File: config.mk
export PLATFORM = ihp-sg13g2
export DESIGN_NAME = id_exe_feed
export DESIGN_NICKNAME = d
export VERILOG_FILES = /design/src/rtl/id_exe_feed.sv
export SDC_FILE = /design/constraint.sdc
export NUM_CORES = 1
export LEC_CHECK = 0
export ABC_AREA = 1
export ABC_CLOCK_PERIOD_IN_PS = 2300
export BUFFER_PORTS_ARGS = -buffer_cell sg13g2_buf_2
export CORE_MARGIN = 20
export CORE_UTILIZATION = 30
export DETAILED_ROUTE_END_ITERATION = 8
export MAX_ROUTING_LAYER = Metal4
export SLEW_MARGIN = 20
export SYNTH_ARGS = -nofsm -noshare
export SYNTH_HDL_FRONTEND = slang
export SYNTH_SLANG_ARGS = --single-unit
File: constraint.sdc
create_clock -name clk -period 2.3 [get_ports clk]
set_input_delay 0 -clock clk [delete_from_list [all_inputs] [get_ports clk]]
set_output_delay 0 -clock clk [all_outputs]
set_load 0.05 [all_outputs]
File: src/rtl/id_exe_feed.sv
// ID/EXE pipeline register with EXE/MEM operand forwarding, load-use stall and flush bubbles.
// Latency: one cycle ID->EXE; stall is combinational and the bubble it inserts clears the hazard next cycle.
module id_exe_feed #(
    parameter int WIDTH = 32,
    parameter int CNT_W = 16
) (
    input  logic             clk,
    input  logic             clrn,
    input  logic [4:0]       drs,
    input  logic [4:0]       drt,
    input  logic             dusers,
    input  logic             dusert,
    input  logic [4:0]       drn,
    input  logic             dwreg,
    input  logic             dm2reg,
    input  logic             dwmem,
    input  logic [2:0]       daluc,
    input  logic             daluimm,
    input  logic             dshift,
    input  logic [WIDTH-1:0] qa,
    input  logic [WIDTH-1:0] qb,
    input  logic [WIDTH-1:0] dimm,
    input  logic [WIDTH-1:0] dpc4,
    input  logic             dflush,
    input  logic [WIDTH-1:0] ealu,
    input  logic             mwreg,
    input  logic             mm2reg,
    input  logic [4:0]       mrn,
    input  logic [WIDTH-1:0] malu,
    input  logic [WIDTH-1:0] mmo,
    input  logic             cnt_clr,
    output logic             stall,
    output logic             evalid,
    output logic             ewreg,
    output logic             em2reg,
    output logic             ewmem,
    output logic [2:0]       ealuc,
    output logic             ealuimm,
    output logic             eshift,
    output logic [4:0]       ern,
    output logic [WIDTH-1:0] ea,
    output logic [WIDTH-1:0] eb,
    output logic [WIDTH-1:0] eimm,
    output logic [WIDTH-1:0] epc4,
    output logic [CNT_W-1:0] bubble_cnt
);

    logic [WIDTH-1:0] fwd_a;
    logic [WIDTH-1:0] fwd_b;
    logic             bubble;

    // EXE beats MEM; a load still in EXE cannot forward (handled by stall instead).
    function automatic logic [WIDTH-1:0] pick(
        input logic [4:0]       rn,
        input logic [WIDTH-1:0] q,
        input logic             x_wreg,
        input logic             x_m2reg,
        input logic [4:0]       x_rn,
        input logic [WIDTH-1:0] x_alu,
        input logic             m_wreg,
        input logic             m_m2reg,
        input logic [4:0]       m_rn,
        input logic [WIDTH-1:0] m_alu,
        input logic [WIDTH-1:0] m_mo
    );
        logic [WIDTH-1:0] r;
        r = q;
        if (x_wreg && !x_m2reg && x_rn != 5'd0 && x_rn == rn)
            r = x_alu;
        else if (m_wreg && m_rn != 5'd0 && m_rn == rn)
            r = m_m2reg ? m_mo : m_alu;
        return r;
    endfunction

    always_comb begin
        fwd_a  = pick(drs, qa, ewreg, em2reg, ern, ealu, mwreg, mm2reg, mrn, malu, mmo);
        fwd_b  = pick(drt, qb, ewreg, em2reg, ern, ealu, mwreg, mm2reg, mrn, malu, mmo);
        stall  = ewreg && em2reg && (ern != 5'd0) &&
                 ((dusers && ern == drs) || (dusert && ern == drt));
        bubble = stall || dflush;
    end

    always_ff @(posedge clk or negedge clrn) begin
        if (!clrn) begin
            evalid  <= 1'b0;
            ewreg   <= 1'b0;
            em2reg  <= 1'b0;
            ewmem   <= 1'b0;
            ealuc   <= 3'd0;
            ealuimm <= 1'b0;
            eshift  <= 1'b0;
            ern     <= 5'd0;
            ea      <= '0;
            eb      <= '0;
            eimm    <= '0;
            epc4    <= '0;
        end else begin
            ea      <= fwd_a;
            eb      <= fwd_b;
            eimm    <= dimm;
            epc4    <= dpc4;
            ern     <= drn;
            ealuc   <= daluc;
            ealuimm <= daluimm;
            eshift  <= dshift;
            if (bubble) begin
                ewreg  <= 1'b0;
                em2reg <= 1'b0;
                ewmem  <= 1'b0;
                evalid <= 1'b0;
            end else begin
                ewreg  <= dwreg;
                em2reg <= dm2reg;
                ewmem  <= dwmem;
                evalid <= 1'b1;
            end
        end
    end

    always_ff @(posedge clk or negedge clrn) begin
        if (!clrn)
            bubble_cnt <= '0;
        else if (cnt_clr)
            bubble_cnt <= '0;
        else if (bubble && !(&bubble_cnt))
            bubble_cnt <= bubble_cnt + 1'b1;
    end

endmodule

# Yosys cells after proc, flatten, opt, wreduce, memory -nomap -nowiden
# Index checks and enable logic that the tools add are counted.
dict set report totals {
  register_bits 158
}
dict set report op_classes {
  n_addsub 1
  eq_ne 4
  mux 11
  reduce_logical 21
}
# op count
set op_table {}
lappend op_table {{$mux 32} 5}
lappend op_table {{$mux 16} 2}
lappend op_table {{$eq 5x5->1} 4}
lappend op_table {{$add 16x1->16 const B} 1}
lappend op_table {{$reduce_and 16->1} 1}
lappend op_table {{$logic_and 1x1->1} 13}
lappend op_table {{$reduce_bool 5->1} 2}
lappend op_table {{$mux 1} 4}
lappend op_table {{$logic_not 1->1} 2}
lappend op_table {{$logic_or 1x1->1} 2}
lappend op_table {{$reduce_bool 2->1} 1}

# Depth between registers and ports, before layout
# Gate-level depths: netlist (run 1).
dict set report depth {
  depth_word 8
  depth_mapped 15
}

# Worst setup path before layout (run 1)
# OpenSTA, ideal clock, no wires.
dict set report synth_timing {
  kind {register to register}
  startpoint {reg bubble_cnt[0]}
  endpoint {reg bubble_cnt[14]}
  setup_ns 0.119
  t_arrival_ns 1.676
  required_ns 2.181
  setup_slack_ns 0.505
  stages_incl_launch_ff 13
  path_buffers 1
  period_less_slack_ns 1.795
  cell_sequence {dfrbpq_1 > nand2_2 > nor3_2 > nand4_1 > nor3_2 > nand4_1 > nor3_2 > nand3_1 > nand2_2 > nand2_2 > buf_8 > nand2_2 > nand2_2}
}
dict set report synth_via {
  elab_chain_cells 4
  word_cells_on_any_way 7
  cone_classes {add/sub (1); mux (2); reduce/logical (4)}
}
# item line_no
set synth_lines {}
lappend synth_lines {{from (decl)} 45} ;# output logic [CNT_W-1:0] bubble_cnt
lappend synth_lines {{from (signal assigned)} 126} ;# bubble_cnt <= bubble_cnt + 1'b1;
lappend synth_lines {{branches (longest 4 deep; another with $add 16x1->16)} n/a}
# Parallel ways; which one is timed is not known. The select of a mux whose other input is x is not followed.
# A chain may end at the register's enable or synchronous reset.

# Worst setup path in the final report (run 1)
dict set report layout_timing {
  startpoint {reg bubble_cnt[0]}
  endpoint {reg bubble_cnt[6]}
}
# The elaborated chain is that of the path after synthesis.

==> flow_summary.ini, run 1 <==
[pwr]
p_clk_share_pct = 38.4
p_comb_share_pct = 13.0
power.internal_w = 0.00633
swShare_pct = 19.4
peakVddDrop_mv = 4.47
power_w = 0.00787
power_density_nw_per_um2 = 366
power.switching_w = 0.00153
p_leak_nw = 1420
seq_power_share_pct = 48.6

[routing]
metal3_wirelength_um = 18700
dr.pass1.iters = 4
ant_nets = 0
drc = 0
metal4WireLength_um = 1270
routed_wl_um = 45600
wire_per_inst_um = 31.7
drt_iter0_drc = 403
via_count = 7683
metal2_length_um = 25600
viasPerCell = 5.34

[synthesis]
ys_warn_count = 1
synthXorXnorAreaFrac_pct = 1.97
synth-simple-area-share_pct = 24.0
synth_area_per_cell_sq_um = 17.5
syn_area_sq_um = 12500
seq_area_frac_synth_pct = 61.8
synth_nets = 976
synthCells = 716
synth-compound-area-share_pct = 7.26
synth.distinct_cells = 20
synth_comb_area_leader = simple AND/OR/NAND/NOR gates
ys_ff_latch = 158
muxShareOfSynthArea_pct = 0

[global_route]
grt_pass1_vias = 7954
grt_overflow = 0
gr-usage-all-layers_pct = 13.5
grt_max_degree = 17
grt_pass1_wl_um = 64400
antenna_found_initial = 0

[sta]
hold_viol = 0
final.period_utilization_pct = 87.5
layout_min_cycle_time_ps = 2010
slew_headroom_pct = 87.2
drv_fanout = 1
rsz0062_at_grt = no
tns_ps = 0
holdWs_ps = 23.6
skew_ps = 14.8
fmax_mhz = 497
worst_pin_slew_ps = 321
finalSetupViolations = 0
slew_viol_final = 0

[clock_network]
clock_latency_ps = 370
cts_buffer_depth = 3
numCtsBuffers = 49
cts.sinks = 158
post_cts_resized = 0
cts_tree = done
cts-root-buf = buf_8
clk_pin_slew_ps = 30
htreeDepth = 5

[setup_path]
r2r_setup_slack_ps = 290
critPathRequiredTime_ps = 2550
crit_path_end_kind = flop
reg2reg_from = bubble_cnt[0]
reg2reg_depth = 13
cpMaxStageDelayCell = dfrbpq_1
arrival_ps = 2260
reg2reg_to = bubble_cnt[6]
cp_cell_sequence = nand2_2 > nor3_2 > nand4_1 > nor3_2 > nand4_1 > buf_2 > nor3_2 > nand3_1 > nand2_2 > buf_1 > buf_1 > nand3_1 > nand2_2
slowest_delay_ps = 230
crit_type = flop to flop
crit_buf_inv = 3
cp-start-kind = flop
crit_fanout = 8
crit_family = simple AND/OR/NAND/NOR gates

[floorplan]
die_h_um = 244
rows = 53
die_w_um = 244
die_area_sq_um = 59700
initial_core_util_pct = 30.6
taps = 0
core_area_sq_um = 40900
ioPinCount = 419

[place]
dp_hpwl_um = 33500
io_buffers = 418
placed_cells = 1183
gp_congestion = 0.721

[cells_and_area]
drive_above_1_share_pct = 34.4
n_antenna_cell = 0
nNetsFinal = 1698
syn2layout_area_growth_pct = 71.4
final_cells = 1438
nFillCells = 2239
final_core_util_pct = 52.5

[outcome]
failed_checks = max-fanout violations
status = complete, but fails checks

[min_path]
min_to = eb[8]
min_path_type = input pin to flop
holdPathStages = 5
min_from = malu[8]

[run]
cap_violations = 0
[synthesized netlist by cell type]
master    instances  share of area [%]
a21oi_1           2               0.14
nor2_1           21                1.2
nand2_1          87                5.0
nor3_2            3               0.39
nand2_2          23                2.0
buf_8             1               0.19
buf_1            38                2.2
nand2b_1         99                7.2
inv_1            57                2.5
xor2_1           10                1.2
buf_4             1               0.12
xnor2_1           7               0.81
nand4_1           3               0.26
o21ai_1          97                7.0
nor4_1            5               0.43
a22oi_1           1              0.087
nand3_1          83                6.0
nor3_1           16                1.2
dfrbpq_1        158                 62
nor2b_1           4               0.29
[area by class of cell]
class	count	area, sq um	share of cell area [%]
Multi-Input combinational cell	461	4160	19.4
Sequential cell	158	7740	36.1
Clock inverter	2	10.9	0.0507
Clock buffer	49	1500	7.01
Inverter	57	310	1.45
Timing Repair Buffer	711	7750	36.1
[state kept, by name (all words and copies together), names as in the netlist]
signal and count:
bubble_cnt 16, ewreg 1, eb 32, ealuimm 1, eimm 32, ern 5, evalid 1, epc4 32
ewmem 1, ealuc 3, ea 32, em2reg 1, eshift 1
[power by group through the flow]
| stage | sequential, W | clock, W | combinational (W) |
|---|---|---|---|
| 2_1_floorplan | 0.00409 | 0 | 0.000160 |
| 3_3_place_gp | 0.00384 | 0 | 0.000772 |
| 3_5_place_dp | 0.00384 | 0 | 0.000777 |
| 4_1_cts | 0.00382 | 0.00306 | 0.00101 |
| 5_1_grt | 0.00383 | 0.00319 | 0.00108 |
| 6_report | 0.00382 | 0.00302 | 0.00102 |
[worst max-delay path by stage]
stage                       start              to  slack [ps]  depth (start not counted)
floorplan           bubble_cnt[0]  bubble_cnt[14]         500                         12
global placement    bubble_cnt[0]   bubble_cnt[5]         290                         12
detailed placement  bubble_cnt[0]   bubble_cnt[6]         200                         12
CTS                 bubble_cnt[0]   bubble_cnt[6]         210                         12
global route        bubble_cnt[0]   bubble_cnt[2]          60                         13
finish              bubble_cnt[0]   bubble_cnt[6]         290                         13
[kinds of logic after synthesis]
group | Yosys count
buffers and inverters | 97
AOI/OAI and AO/OA | 100
and+or+nand+nor | 344
xor gates and xnor gates | 17
DFF | 158
[worst min-delay path, delay by kind of cell]
family | cells | cell delay, ps
AOI/OAI and AO/OA | 2 | 130
buffers and inverters | 1 | 50
and+or+nand+nor | 2 | 130
[stage by stage]
stage	instance area, sq um	setup slack (ps)
3_3_place_gp	16600	287
2_1_floorplan	12500	505
6_report	21500	287
5_1_grt	21500	64.7
3_5_place_dp	16600	205
4_1_cts	21400	207
[metal layers]
| metal | GRT usage (%) | vias up | part of all wire [%] |
|---|---|---|---|
| Metal5 | - | - | 0 |
| Metal4 | 0.369 | 0 | 2.8 |
| Metal3 | 14.1 | 193 | 41 |
| Metal2 | 25.8 | 3611 | 56 |
| Metal1 | - | 3879 | - |
[cells in the final DEF (no fill, tap or decap), types with 16 or more instances in the layout]
| cell type | Yosys | final |
|---|---|---|
| o21ai_1 | 97 | 97 |
| inv_1 | 57 | 59 |
| nand2_1 | 87 | 87 |
| nor3_1 | 16 | 16 |
| nand2b_1 | 99 | 99 |
| buf_2 | 0 | 420 |
| dfrbpq_1 | 158 | 158 |
| nor2_1 | 21 | 21 |
| dlygate4sd3_1 | 0 | 201 |
| buf_1 | 38 | 90 |
| buf_8 | 1 | 33 |
| buf_16 | 0 | 16 |
| nand2_2 | 23 | 23 |
| nand3_1 | 83 | 83 |
[timing repair]
item	CTS	global route
setup buffers	0	3
hold endpoints to repair	149	0
hold buffers	201	0
endpoints found under the setup margin	0	7
(Power assumes the default switching activity.)
==> inputs of run 2 (changes only) <==
--- a/config.mk
+++ b/config.mk
@@ -11,3 +11,3 @@
 export CORE_MARGIN = 20
-export CORE_UTILIZATION = 30
+export CORE_UTILIZATION = 23
 export DETAILED_ROUTE_END_ITERATION = 8
--- a/constraint.sdc
+++ b/constraint.sdc
@@ -3,2 +3,2 @@
 set_output_delay 0 -clock clk [all_outputs]
-set_load 0.05 [all_outputs]
+set_load 0.005 [all_outputs]
==> flow_summary.ini, run 2 (synthesis results as in run 1) <==
[setup_path]
arrival_ps = 2260
crit_path_end_kind = flop
crit_type = flop to flop
cp-start-kind = flop
crit_fanout = 8
critPathRequiredTime_ps = 2540

[floorplan]
rows = 61
initial_core_util_pct = 23.3
die_area_sq_um = 74700
die_w_um = 273
die_h_um = 273
taps = 0
ioPinCount = 419
core_area_sq_um = 53700

[pwr]
seq_power_share_pct = 49.9
peakVddDrop_mv = 6.46
power_density_nw_per_um2 = 358
power.internal_w = 0.00633
p_comb_share_pct = 10.3
p_leak_nw = 2220
swShare_pct = 17.4
p_clk_share_pct = 39.9
power.switching_w = 0.00133
power_w = 0.00766

[clock_network]
cts_tree = done
cts.sinks = 158
cts-root-buf = buf_8
htreeDepth = 5
cts_buffer_depth = 3
clk_pin_slew_ps = 30
clock_latency_ps = 380
numCtsBuffers = 49

[sta]
slew_headroom_pct = 84.9
setup_slack_ps = 287
worst_pin_slew_ps = 378
fmax_mhz = 497
layout_min_cycle_time_ps = 2010
holdWs_ps = 22.0
hold_viol = 0
final.period_utilization_pct = 87.5
slew_viol_final = 0
rsz0062_at_grt = no
skew_ps = 22.2
drv_fanout = 1
finalSetupViolations = 0
tns_ps = 0

[run]
cap_violations = 0

[cells_and_area]
final_common_cell = buf_2
n_antenna_cell = 0
final_cells = 1432
syn2layout_area_growth_pct = 71.2
nNetsFinal = 1692
final_cell_mix = buf_2 (426), dlygate4sd3_1 (199), dfrbpq_1 (158), nand2b_1 (99), o21ai_1 (97)
drive_above_1_share_pct = 35.1

[routing]
dr.pass1.iters = 4
drc = 0
via_count = 7878
routed_wl_um = 48300
ant_nets = 0
drt_iter0_drc = 512
viasPerCell = 5.50
wire_per_inst_um = 33.7

[place]
placed_cells = 1178
gp_congestion = 0.648
dp_hpwl_um = 36200
dpl_worst_slack_ps = 186
io_buffers = 418

[global_route]
grt_pass1_vias = 7929
grt_overflow = 0
grt_max_degree = 17
grt_pass1_wl_um = 66800
antenna_found_initial = 0
gr-usage-all-layers_pct = 11.2

[outcome]
failed_checks = max-fanout violations
status = complete, but fails checks

[min_path]
min_path_type = input pin to flop
## run 2: area by class of cell
| type | instances | area [sq um] |
|---|---|---|
| timing repair buffer | 705 | 7710 |
| clock buffer | 49 | 1500 |
| fill | 3219 | 32200 |
| sequential | 158 | 7740 |
| clock inverter | 2 | 10.9 |
| multi-input combinational | 461 | 4160 |
| inverter | 57 | 310 |
## run 2: path summary, 6_finish.rpt
path	startpoint	end	slack [ps]	depth (start not counted)
setup / recovery	bubble_cnt[0]	bubble_cnt[6]	290	13
hold / removal	malu[6]	eb[6]	20	5
setup reg to reg	bubble_cnt[0]	bubble_cnt[6]	290	13
hold reg to reg	bubble_cnt[15]	bubble_cnt[15]	300	2
max in group asynchronous	clrn	eimm[9]	1170	6
min in group asynchronous	clrn	epc4[3]	270	2
## run 2: what timing repair did
action | in CTS | in global routing
setup buffers | 0 | 4
resized for setup | 0 | 1
hold endpoints to repair | 149 | 1
endpoints found under the setup margin | 0 | 8
hold buffers | 198 | 1
## run 2: worst max-delay path, stage by stage (launching register included)
cell      delay (ps)
dfrbpq_1         230
nand2_2           90
nor3_2           140
nand4_1          130
buf_2            110
nor3_2           120
nand4_1          220
nor3_2           140
nand3_1          140
nand2_2           60
buf_1            170
buf_2            170
nand3_1          110
nand2_2           50
## run 2: routing by layer
layer | GRT usage [%] | up-vias | wire (um)
Metal1 | - | 3885 | -
Metal3 | 10.9 | 285 | 18000
Metal2 | 22.5 | 3708 | 28100
Metal4 | 0.330 | 0 | 2150
Metal5 | - | - | 0
## run 2: power by group through the flow
| stage | registers (W) | logic, W | clock network (W) |
|---|---|---|---|
| final | 0.00382 | 0.000786 | 0.00305 |
| after global routing | 0.00383 | 0.000845 | 0.00324 |
| after CTS | 0.00382 | 0.000773 | 0.00312 |
| after detailed placement | 0.00385 | 0.000543 | 0 |
| after global placement | 0.00384 | 0.000536 | 0 |
| after floorplan | 0.00385 | 0.000160 | 0 |
## run 2: metrics by stage
stage          util (%)  instance area (sq um)
2_1_floorplan         -                  12500
3_3_place_gp       31.0                  16600
3_5_place_dp       31.0                  16600
4_1_cts            39.8                  21400
5_1_grt            39.9                  21400
6_report           39.9                  21400
